**src/rtl/mux_to_leds_pkg.sv**
```systemverilog
// Shared constants and helpers for the LED bus multiplexer.
package mux_to_leds_pkg;

  localparam int unsigned LED_BUS_WIDTH = 4;

  // Width of a counter that must hold values 0..d, never narrower than one bit.
  function automatic int unsigned cnt_width(input int unsigned d);
    int unsigned w;
    w = $clog2(d + 1);
    return (w == 0) ? 1 : w;
  endfunction

endpackage

```
**src/rtl/mux_to_leds_sync_bit_chain.sv**
```systemverilog
// Single-bit synchronizer: STAGES flops in series, synchronous active-high reset.
// With STAGES = 0 the input passes straight through.
module sync_bit_chain #(
  parameter int unsigned STAGES = 2
) (
  input  logic i_clk,
  input  logic i_rst,
  input  logic i_d,
  output logic o_q
);

  if (STAGES == 0) begin : g_bypass
    assign o_q = i_d;
  end else begin : g_chain
    logic [STAGES-1:0] r_chain;

    // Shift the raw bit through the chain; reset clears every stage.
    always_ff @(posedge i_clk) begin
      if (i_rst) begin
        r_chain <= '0;
      end else begin
        r_chain[0] <= i_d;
        for (int i = 1; i < int'(STAGES); i++) begin
          r_chain[i] <= r_chain[i-1];
        end
      end
    end

    assign o_q = r_chain[STAGES-1];
  end

endmodule

```
**src/rtl/mux_to_leds.sv**
```systemverilog
// Registered 2:1 bus multiplexer driving board LEDs from two synchronized
// input buses, with an optionally debounced select and a select indicator.
module mux_to_leds
  import mux_to_leds_pkg::*;
#(
  parameter int unsigned N           = LED_BUS_WIDTH,
  parameter int unsigned SYNC_STAGES = 2,
  parameter int unsigned DEBOUNCE    = 0
) (
  input  logic         i_clk,
  input  logic         i_rst,
  input  logic [N-1:0] i_a,
  input  logic [N-1:0] i_b,
  input  logic         i_sel,
  output logic [N-1:0] o_y,
  output logic         o_sel
);

  logic [N-1:0] w_a_s;
  logic [N-1:0] w_b_s;
  logic         w_sel_s;
  logic         w_sel_eff;

  logic [N-1:0] r_y;
  logic         r_sel;

  // One synchronizer per bit of each data bus, plus one for the select.
  for (genvar g = 0; g < int'(N); g++) begin : g_sync_data
    sync_bit_chain #(.STAGES(SYNC_STAGES)) u_sync_a (
      .i_clk (i_clk),
      .i_rst (i_rst),
      .i_d   (i_a[g]),
      .o_q   (w_a_s[g])
    );
    sync_bit_chain #(.STAGES(SYNC_STAGES)) u_sync_b (
      .i_clk (i_clk),
      .i_rst (i_rst),
      .i_d   (i_b[g]),
      .o_q   (w_b_s[g])
    );
  end

  sync_bit_chain #(.STAGES(SYNC_STAGES)) u_sync_sel (
    .i_clk (i_clk),
    .i_rst (i_rst),
    .i_d   (i_sel),
    .o_q   (w_sel_s)
  );

  if (DEBOUNCE == 0) begin : g_no_debounce
    assign w_sel_eff = w_sel_s;
  end else begin : g_debounce
    localparam int unsigned   CNT_W    = cnt_width(DEBOUNCE);
    localparam logic [CNT_W-1:0] CNT_LAST = CNT_W'(DEBOUNCE - 1);

    logic [CNT_W-1:0] r_cnt;
    logic             r_sel_eff;

    // Accept a new select level only after it persists DEBOUNCE cycles;
    // any return to the current level restarts the count.
    always_ff @(posedge i_clk) begin
      if (i_rst) begin
        r_cnt     <= '0;
        r_sel_eff <= 1'b0;
      end else if (w_sel_s == r_sel_eff) begin
        r_cnt <= '0;
      end else if (r_cnt == CNT_LAST) begin
        r_sel_eff <= w_sel_s;
        r_cnt     <= '0;
      end else begin
        r_cnt <= r_cnt + CNT_W'(1);
      end
    end

    assign w_sel_eff = r_sel_eff;
  end

  // Output register: chosen bus and select indicator, straight from flops.
  always_ff @(posedge i_clk) begin
    if (i_rst) begin
      r_y   <= '0;
      r_sel <= 1'b0;
    end else begin
      r_y   <= w_sel_eff ? w_b_s : w_a_s;
      r_sel <= w_sel_eff;
    end
  end

  assign o_y   = r_y;
  assign o_sel = r_sel;

endmodule

```
**config.mk**
```make
export PLATFORM = ihp-sg13g2
export DESIGN_NAME = mux_to_leds
export DESIGN_NICKNAME = d
export VERILOG_FILES = /design/src/rtl/mux_to_leds_pkg.sv /design/src/rtl/mux_to_leds_sync_bit_chain.sv /design/src/rtl/mux_to_leds.sv
export SDC_FILE = /design/constraint.sdc
export NUM_CORES = 1
export LEC_CHECK = 0
export ABC_AREA = 1
export BUFFER_PORTS_ARGS = -buffer_cell sg13g2_buf_2
export CORE_MARGIN = 25
export CORE_UTILIZATION = 34
export DETAILED_ROUTE_END_ITERATION = 12
export PLACE_DENSITY = 0.6
export SYNTH_ARGS = -nofsm -noshare
export SYNTH_HDL_FRONTEND = slang
export SYNTH_HIERARCHICAL = 1
export SYNTH_SLANG_ARGS = --single-unit
export TNS_END_PERCENT = 1
```
**constraint.sdc**
```tcl
create_clock -name i_clk -period 0.8 [get_ports i_clk]
set_clock_uncertainty 0.05 [all_clocks]
set_input_delay 0.08 -clock i_clk [delete_from_list [all_inputs] [get_ports i_clk]]
set_output_delay 0.08 -clock i_clk [all_outputs]
set_load 0.1 [all_outputs]
```
==> results.rst, run 1 <==
.. list-table::
   :header-rows: 1

   * - Metric
     - Value
   * - Setup repair after global routing missed its margin
     - false
   * - Tightest slew margin relative to the limit
     - around 91%
   * - Number of max-fanout violations in the final report
     - 0
   * - Layout net count
     - approximately 150
   * - Fraction of layout instances using a drive strength above 1
     - 48.2%
   * - Status
     - finished, final reports clean
   * - Total Power Consumption
     - 2.25 mW
   * - Max FO, Critical Path
     - 1
   * - Final wirelength
     - 1910 µm
   * - Flip-flop and latch count after synthesis
     - 23
   * - Slack of the worst reg-to-reg path
     - 0.18 ns
   * - Global router's overall resource usage
     - approximately 2.2%
   * - Top achievable clock speed
     - approximately 1400 MHz
   * - Num Clock Sinks
     - 23
   * - Clock insertion delay at the later pin of the skew report
     - between 0.15 and 0.2 ns
   * - Actual transition at the worst max-transition pin
     - around 0.22 ns
   * - Max rail drop VDD
     - between 0.004 and 0.005 V
   * - Final critical path time including I/O delays and setup
     - about 0.70 ns
   * - Detail-routed via count per cell
     - about 3.6
   * - Series of cell instances along the critical path
     - buf_2
   * - Total grt overflow
     - 0
   * - H-Tree Depth
     - 2
   * - Antenna violations before repair
     - 0
   * - Count of final hold-check violations
     - 0
   * - Cell count after synthesis
     - 96
   * - Number of buffers inserted by post-CTS setup repair
     - 0
   * - Wire per inst
     - about 14 µm
   * - # diodes
     - 0
   * - Path category of the worst min-delay check
     - in -> reg
   * - Iter 0 DRT Violations
     - 12
   * - Launching element of the worst setup path
     - o_y[3]
   * - Critical setup path kind
     - reg -> out
   * - Largest net degree at the start of global routing
     - 9
   * - Port buffer count
     - 15
   * - Initial core utilization
     - a little over a third
   * - Critical path launch point type
     - flop
   * - Mean Syn Cell Area
     - 18.3 µm²
   * - Reported leakage power
     - 175 nW
   * - Synth warnings
     - 12
   * - Beginning of the worst register-to-register path
     - u_sync_sel/g_chain.r_chain[1]
   * - Required time worst endpoint
     - 0.67 ns
   * - Number of resized instances in the post-cts repair step
     - 0
   * - Via total after detailed routing
     - 510
   * - Worst hold slack
     - approximately 0.042 ns
   * - Layout-stage area growth over the synthesis result
     - 27.0%
   * - Core Rows
     - 18
   * - Final weighted congestion of routability-driven global placement
     - between 0.4 and 0.5
   * - Total buffers and inverters traversed by the critical path
     - 1
   * - Master cell of the clock root buffer
     - buf_4
   * - Num CTS Buffers
     - 5
   * - Via count of the first global-routing pass
     - 570
   * - Vert. Die Dim
     - approximately 120 µm
   * - Final period utilization
     - between 80% and 90%
   * - DRC violations left
     - 0
   * - Area of the die
     - ~0.015 mm²
   * - Number of detailed-route iterations in the first pass
     - 3
   * - Clk pin slew, worst setup/hold paths
     - 0.04 ns
   * - Longest individual stage delay on the worst path
     - about 0.21 ns
   * - Core area
     - around 0.0048 mm²
   * - DP Wirelength
     - about 1400 µm
   * - Count of different cell masters after synthesis
     - 10
   * - Max-cap viol count
     - 0
   * - Cell area after synthesis
     - roughly 0.0018 mm²
   * - Tapcells inserted
     - 0
   * - Setup violations, final
     - 0
   * - Final instance count without filler cells
     - roughly 140
   * - Fraction of the yosys area taken by sequential cells
     - roughly 64%
   * - Final-layout setup total negative slack
     - 0 ns
   * - PD cells
     - 1010 mW/mm²
   * - Wire length of the first global-routing pass
     - 3300 µm
   * - Max-slew violation total from the final report
     - 0
   * - Data arrival, critical path
     - 0.57 ns
   * - Number of primary I/O pins
     - 16
   * - Worst Hold Launch
     - i_rst
   * - Width of the die
     - around 120 µm
   * - Slowest-stage cell, CP
     - buf_2
   * - Number of buffers on the longest clock path
     - 2
   * - Clock tree from TritonCTS
     - built
   * - CP top delay family
     - buffers and inverters
   * - Critical path endpoint category
     - output pin
   * - Placed Cells
     - ~130
   * - Antenna-violating nets left
     - 0
[registers in the layout (all words and copies together), names as in the netlist]
register                              flops
o_sel                                     1
o_y                                       4
g_sync_data.u_sync_a/g_chain.r_chain      8
u_sync_sel/g_chain.r_chain                2
g_sync_data.u_sync_b/g_chain.r_chain      8
[cells in the final DEF (no fill, tap or decap)]
cell type / instances
buf_2: 17
buf_4: 5
dfrbpq_1: 23
dlygate4sd3_1: 9
inv_1: 9
inv_2: 19
inv_8: 1
nand2_1: 8
nand2_2: 4
nor2_1: 1
nor2_2: 18
nor2b_2: 4
tiehi: 23
[area by class of cell]
type | instances | area (µm²)
fillers | 283 | 2610
flip-flops and latches | 23 | 1130
multi-input cells | 35 | 356
repair buffers | 26 | 301
inverters | 28 | 200
tie cells | 23 | 167
clock buffers | 5 | 72.6
clock inverters | 1 | 5.44
[metal layers]
metal   share of wire [%]  vias up  GRT usage [%]  wire length, µm
Metal5                  0        -              0                0
Metal4                  0        0              0                0
Metal3                 44        0           3.72              840
Metal2                 56      169           5.27             1070
Metal1                  -      341              -                -
[power by group]
group	total (mW)	switching, mW	internal (mW)
combinational	0.175	0.0983	0.0766
clock	0.461	0.227	0.234
sequential	1.62	0.0110	1.61
[cell usage after synthesis]
cell type / instances / area [µm²]
nor2_1: 1 / 7.26
nor2b_2: 4 / 50.8
nand2_1: 8 / 58.1
tiehi: 10 / 72.6
inv_2: 19 / 138
nand2_2: 4 / 43.5
inv_8: 1 / 18.1
nor2_2: 18 / 196
dfrbpq_1: 23 / 1130
inv_1: 8 / 43.5
[cell families (layout without fill, tap and decap cells)]
logic type             after synthesis  count (layout)  share of synthesized area, %
AND/OR/NAND/NOR                     35              35                          20.3
buffers and inverters               28              60                          11.4
flip-flops                          23              23                          64.2
other                               10              23                          4.14
[worst paths after layout]
path,to,cells past startpoint
setup / recovery,o_y[3],1
hold reg to reg,g_sync_data[2].u_sync_b/g_chain.r_chain[1],2
hold / removal,g_sync_data[2].u_sync_b/g_chain.r_chain[1],2
setup reg to reg,o_y[2],3
[per-stage QoR]
| step | utilization (%) | area, µm² | setup WS, ns |
|---|---|---|---|
| 2_1_floorplan | - | 1850 | 0.222 |
| 3_3_place_gp | 41.4 | 2000 | 0.197 |
| 3_5_place_dp | 41.4 | 2000 | 0.182 |
| 4_1_cts | 46.1 | 2230 | 0.0846 |
| 5_1_grt | 46.1 | 2230 | 0.0507 |
| 6_report | 46.1 | 2230 | 0.0993 |
[timing repair]
item	4_1_cts	5_1_grt
endpoints found under the hold margin	9	0
endpoints found under the setup margin	0	0
hold buffers	9	0
Power figures use the tool's default switching activity.
==> run 2: changes to the inputs <==
==> constraint.sdc (replaced) <==
create_clock -name i_clk -period 0.8 [get_ports i_clk]
set_clock_uncertainty 0.05 [all_clocks]
set_input_delay 0.24 -clock i_clk [delete_from_list [all_inputs] [get_ports i_clk]]
set_output_delay 0.24 -clock i_clk [all_outputs]
set_load 0.1 [all_outputs]
==> results.rst, run 2 (synthesized netlist as in run 1, its figures left out) <==
.. list-table::
   :header-rows: 1

   * - Metric
     - Value
   * - Max FO, Critical Path
     - 1 (unchanged)
   * - Final period utilization
     - 97.1% (+9.5 points)
   * - Initial core utilization
     - 36.3% (unchanged)
   * - Num CTS Buffers
     - 5 (unchanged)
   * - Number of detailed-route iterations in the first pass
     - 2 (-1)
   * - Worst hold slack
     - 0.139 ns (+0.0977 ns)
   * - Path category of the worst min-delay check
     - in -> reg
   * - Multi-input logic area
     - 356 µm² (unchanged)
   * - Clock tree from TritonCTS
     - built
   * - Max rail drop VDD
     - 0.00692 V (+62%)
   * - Critical setup path kind
     - reg -> out
   * - CP top delay family
     - flip-flops
   * - Tightest slew margin relative to the limit
     - 93.4% (+2.0 points)
   * - Commonest cells after routing, fill and taps aside
     - tiehi, dfrbpq_1, inv_2
   * - Antenna violations before repair
     - 0 (unchanged)
   * - PD cells
     - 1040 mW/mm² (+2.8%)
   * - Critical path launch point type
     - flop
   * - Slowest-stage cell, CP
     - dfrbpq_1
   * - DRC violations left
     - 0 (unchanged)
   * - Total grt overflow
     - 0 (unchanged)
   * - Placed Cells
     - 127 (+0.79%)
   * - Fraction of layout instances using a drive strength above 1
     - 52.6% (+4.4 points)
   * - Status
     - finished, final reports clean
   * - Master cell of the clock root buffer
     - buf_4
   * - Wire length of the first global-routing pass
     - 3100 µm (-6.1%)
   * - Final instance count without filler cells
     - 133 (-5.7%)
   * - Reported leakage power
     - 177 nW (+1.3%)
   * - H-Tree Depth
     - 2 (unchanged)
   * - Max-cap viol count
     - 0 (unchanged)
   * - Width of the die
     - 122 µm (unchanged)
   * - Total buffers and inverters traversed by the critical path
     - 1 (unchanged)
   * - Global router's overall resource usage
     - 2.04% (-0.17 points)
   * - Layout net count
     - 145 (-5.2%)
   * - Max-slew violation total from the final report
     - 0 (unchanged)
   * - # diodes
     - 0 (unchanged)
   * - Antenna-violating nets left
     - 0 (unchanged)
   * - Count of final hold-check violations
     - 0 (unchanged)
   * - Required time worst endpoint
     - 0.51 ns (-0.16 ns)
   * - Number of max-fanout violations in the final report
     - 0 (unchanged)
   * - DP Wirelength
     - 1470 µm (+3.3%)
   * - Count of hold-fix buffers inserted at cts
     - 0 (-9)
   * - Sequential cell area in the final layout
     - 0.00113 mm² (+0.32%)
   * - Top achievable clock speed
     - 1290 MHz (-9.8%)
   * - Critical path endpoint category
     - output pin
   * - Final weighted congestion of routability-driven global placement
     - 0.472 (-0.11%)
   * - Area of the die
     - 0.0148 mm² (unchanged)
   * - Largest net degree at the start of global routing
     - 8 (-1)
   * - Actual transition at the worst max-transition pin
     - 0.166 ns (-0.0501 ns)
   * - Layout-stage area growth over the synthesis result
     - 23.4%
   * - Clk pin slew, worst setup/hold paths
     - 0.04 ns (about the same)
   * - Tapcells inserted
     - 0 (unchanged)
   * - Longest individual stage delay on the worst path
     - 0.19 ns (-0.02 ns)
   * - Setup slack after placement
     - 0.0729 ns (-0.109 ns)
   * - Final wirelength
     - 1850 µm (-3.5%)
   * - Most common cell after layout, fill and taps aside
     - tiehi
   * - Core area
     - 0.00483 mm² (unchanged)
   * - Num Clock Sinks
     - 23 (unchanged)
   * - Fill count
     - 302 (+6.7%)
   * - Setup repair after global routing missed its margin
     - true
   * - Clock insertion delay at the later pin of the skew report
     - 0.18 ns (about the same)
   * - Port buffer count
     - 15 (unchanged)
   * - Iter 0 DRT Violations
     - 7 (-5)
   * - Number of buffers on the longest clock path
     - 2 (unchanged)
   * - Number of primary I/O pins
     - 16 (unchanged)
   * - Via total after detailed routing
     - 493 (-3.3%)
   * - Wire per inst
     - 13.9 µm (+2.4%)
   * - Core Rows
     - 18 (unchanged)
   * - Vert. Die Dim
     - 122 µm (unchanged)
   * - Via count of the first global-routing pass
     - 550 (-3.5%)
   * - Worst setup margin
     - 0.0233 ns (-0.0760 ns)
   * - Detail-routed via count per cell
     - 3.71 (+2.5%)
   * - Series of cell instances along the critical path
     - buf_8
   * - Setup violations, final
     - 0 (unchanged)
   * - Final critical path time including I/O delays and setup
     - 0.777 ns (+0.0760 ns)
   * - Data arrival, critical path
     - 0.49 ns (-0.08 ns)
## run 2: path summary, 6_finish.rpt
path / startpoint / endpoint / slack [ns] / cells after the start
max: o_sel / o_sel / 0.02 / 1
min: i_a[2] / g_sync_data[2].u_sync_a/g_chain.r_chain[0] / 0.14 / 3
max reg2reg: u_sync_sel/g_chain.r_chain[1] / o_y[2] / 0.18 / 3
min reg2reg: u_sync_sel/g_chain.r_chain[0] / u_sync_sel/g_chain.r_chain[1] / 0.20 / 2
## run 2: layer usage
| layer | vias up | GRT usage [%] | wire (µm) |
|---|---|---|---|
| Metal1 | 325 | - | - |
| Metal2 | 166 | 4.66 | 1040 |
| Metal3 | 2 | 3.60 | 802 |
| Metal4 | 0 | 0 | 4 |
| Metal5 | - | 0 | 0 |
## run 2: worst register-to-register path, stage delays in order, from the launching register on
cell and delay, ns:
dfrbpq_1 0.28, inv_8 0.06, nand2_2 0.04, nor2b_2 0.09
## run 2: area by class of cell
class                           instances  share of cell area (%)
Multi-Input combinational cell         35                    16.4
Inverter                               28                    9.22
Clock inverter                          1                   0.251
Timing Repair Buffer                   18                    10.8
Clock buffer                            5                    3.35
Tie cell                               23                    7.71
Sequential cell                        23                    52.2
## run 2: stage by stage
stage               power, mW  setup TNS, ns  area (µm²)  util [%]
finish                   2.25              0        2160      44.8
global route             2.33        -0.0317        2160      44.8
CTS                      2.28              0        2160      44.7
detailed placement       1.78              0        2010      41.6
global placement         1.78              0        2010      41.6
floorplan                1.73              0        1850         -
## run 2: repair_timing
action / in CTS / in global routing
resized for setup: 10 / 2
endpoints found under the setup margin: 5 / 5
setup buffers: 0 / 0
pin swaps: 0 / 0
## run 2: where the power goes
part,internal (mW),total [mW],switching (mW)
logic,0.0678,0.163,0.0949
clock network,0.234,0.466,0.232
registers,1.61,1.62,0.0133
==> run 3: changes to the inputs <==
--- a/config.mk
+++ b/config.mk
@@ -6,11 +6,12 @@
 export NUM_CORES = 1
 export LEC_CHECK = 0
 export ABC_AREA = 1
-export BUFFER_PORTS_ARGS = -buffer_cell sg13g2_buf_2
+export BUFFER_PORTS_ARGS = -buffer_cell sg13g2_buf_1
 export CORE_MARGIN = 25
 export CORE_UTILIZATION = 34
 export DETAILED_ROUTE_END_ITERATION = 12
 export PLACE_DENSITY = 0.6
+export SLEW_MARGIN = 20
 export SYNTH_ARGS = -nofsm -noshare
 export SYNTH_HDL_FRONTEND = slang
 export SYNTH_HIERARCHICAL = 1
==> results.rst, run 3 (synthesized netlist as in run 1, its figures left out) <==
.. list-table::
   :header-rows: 1

   * - Metric
     - Value
   * - Final Instance Area
     - 0.00217 mm² (about the same)
   * - Layout-stage area growth over the synthesis result
     - 23.5% (about the same)
   * - Antenna violations before repair
     - 0 (unchanged)
   * - Core area
     - 0.00483 mm² (unchanged)
   * - Clock insertion delay at the later pin of the skew report
     - 0.18 ns (about the same)
   * - Width of the die
     - 122 µm (unchanged)
   * - Longest individual stage delay on the worst path
     - 0.19 ns (about the same)
   * - H-Tree Depth
     - 2 (unchanged)
   * - Most common cell after layout, fill and taps aside
     - tiehi
   * - Total buffers and inverters traversed by the critical path
     - 1 (unchanged)
   * - Iter 0 DRT Violations
     - 18 (+11)
   * - Beginning of the worst register-to-register path
     - u_sync_sel/g_chain.r_chain[1]
   * - Number of max-fanout violations in the final report
     - 0 (unchanged)
   * - Core Rows
     - 18 (unchanged)
   * - Fill count
     - 296 (-2.0%)
   * - Total grt overflow
     - 0 (unchanged)
   * - Clk pin slew, worst setup/hold paths
     - 0.04 ns (about the same)
   * - Cell Area, Placed
     - 0.00209 mm² (+3.8%)
   * - Series of cell instances along the critical path
     - buf_8
   * - Fraction of layout instances using a drive strength above 1
     - 44.0% (-8.6 points)
   * - Setup violations, final
     - 0 (unchanged)
   * - Final period utilization
     - 96.9% (-0.17 points)
   * - Layout net count
     - 146 (+0.69%)
   * - Wire per inst
     - 13.6 µm (-2.1%)
   * - Initial core utilization
     - 36.3% (unchanged)
   * - Tightest slew margin relative to the limit
     - 93.2% (-0.22 points)
   * - Slack of the worst reg-to-reg path
     - 0.17 ns (about the same)
   * - Vert. Die Dim
     - 122 µm (unchanged)
   * - Top achievable clock speed
     - 1290 MHz (+0.17%)
   * - Status
     - finished, final reports clean
   * - DP Wirelength
     - 1460 µm (-0.68%)
   * - Count of hold-fix buffers inserted at cts
     - 0 (unchanged)
   * - Final wirelength
     - 1820 µm (-1.4%)
   * - PD cells
     - 1030 mW/mm² (-0.36%)
   * - Critical path endpoint category
     - output pin
   * - Critical setup path kind
     - reg -> out
   * - Number of buffers on the longest clock path
     - 2 (unchanged)
   * - Commonest cells after routing, fill and taps aside
     - tiehi, dfrbpq_1, inv_2
   * - Wire length of the first global-routing pass
     - 2990 µm (-3.5%)
   * - Actual transition at the worst max-transition pin
     - 0.171 ns (+0.00558 ns)
   * - Global router's overall resource usage
     - 2.05% (+0.014 points)
   * - Num CTS Buffers
     - 5 (unchanged)
   * - Setup repair after global routing missed its margin
     - true
   * - Master cell of the clock root buffer
     - buf_4
   * - Number of detailed-route iterations in the first pass
     - 4 (+2)
   * - Required time worst endpoint
     - 0.51 ns (about the same)
   * - Detail-routed via count per cell
     - 3.64 (-1.8%)
   * - Via count of the first global-routing pass
     - 506 (-8.0%)
   * - Worst reg2reg endpoint
     - o_y[2]
   * - Critical path launch point type
     - flop
   * - Final weighted congestion of routability-driven global placement
     - 0.472 (+0.11%)
   * - # diodes
     - 0 (unchanged)
   * - R2R depth
     - 3 (unchanged)
   * - Tapcells inserted
     - 0 (unchanged)
   * - DRC violations left
     - 0 (unchanged)
   * - Via total after detailed routing
     - 488 (-1.0%)
   * - Worst-case hold path end point
     - g_sync_data[2].u_sync_a/g_chain.r_chain[0]
   * - Max FO, Critical Path
     - 1 (unchanged)
   * - Max rail drop VDD
     - 0.0144 V (+110%)
   * - Num Clock Sinks
     - 23 (unchanged)
   * - Port buffer count
     - 15 (unchanged)
   * - CP top delay family
     - flip-flops
   * - Largest net degree at the start of global routing
     - 9 (+1)
   * - Max-cap viol count
     - 0 (unchanged)
   * - Max-slew violation total from the final report
     - 0 (unchanged)
   * - Clock tree from TritonCTS
     - built
   * - Reported leakage power
     - 179 nW (+1.0%)
   * - Count of final hold-check violations
     - 0 (unchanged)
   * - Data arrival, critical path
     - 0.49 ns (about the same)
   * - Final critical path time including I/O delays and setup
     - 0.775 ns (-0.00133 ns)
   * - Final-layout setup total negative slack
     - 0 ns (unchanged)
   * - Area of the die
     - 0.0148 mm² (unchanged)
   * - Number of primary I/O pins
     - 16 (unchanged)
   * - Slowest-stage cell, CP
     - dfrbpq_1
   * - Worst Hold Launch
     - i_a[2]
   * - Number of cells on the worst hold path
     - 3 (unchanged)
   * - Antenna-violating nets left
     - 0 (unchanged)
   * - Path category of the worst min-delay check
     - in -> reg
## run 3: changes by cell type in the layout (fill, tap and decap cells not counted), sizes merged
| cell | delta |
|---|---|
| buf | +1 |
## run 3: report_power, final
part	total (mW)	internal, mW	switching (mW)
sequential	1.62	1.61	0.0130
combinational	0.164	0.0669	0.0968
clock	0.460	0.234	0.226
total	2.24	1.91	0.336
## run 3: layout make-up
class                   count  area [µm²]  area share (%)
flip-flops and latches     23        1130            52.1
clock inverters             1        5.44           0.251
inverters                  28         200            9.21
tie cells                  23         167            7.71
clock buffers               5        72.6            3.35
multi-input cells          35         356            16.4
repair buffers             19         238            11.0
## run 3: worst max path at each step
stage	start	end	slack, ns	cells after the start
after CTS	o_y[2]	o_y[2]	0.01	1
after floorplan	o_sel	o_sel	0.08	0
after global placement	i_rst	g_sync_data[0].u_sync_b/g_chain.r_chain[1]	0.07	3
after global routing	o_y[1]	o_y[1]	-0.02	1
after detailed placement	i_rst	g_sync_data[3].u_sync_b/g_chain.r_chain[1]	0.04	3
final	o_y[2]	o_y[2]	0.02	1
## run 3: metal layers
layer	up-vias	routed length, µm	GRT usage, %
Metal5	-	0	0
Metal4	0	0	0
Metal1	326	-	-
Metal2	162	1000	4.95
Metal3	0	817	3.42
## run 3: repair_timing
| action | in CTS | in global routing |
|---|---|---|
| setup endpoints to repair | 0 | 5 |
| setup buffers | 0 | 0 |
| gates resized for setup | 0 | 1 |
## run 3: per-stage QoR
step	setup WS [ns]	hold slack (ns)	utilization (%)	std cells	total power, mW
2_1_floorplan	0.0849	0.190	-	109	1.73
3_3_place_gp	0.0654	0.191	43.2	128	1.80
3_5_place_dp	0.0441	0.193	43.2	128	1.80
4_1_cts	0.0123	0.131	44.8	134	2.26
5_1_grt	-0.0167	0.124	44.8	134	2.33
6_report	0.0247	0.141	44.8	134	2.24
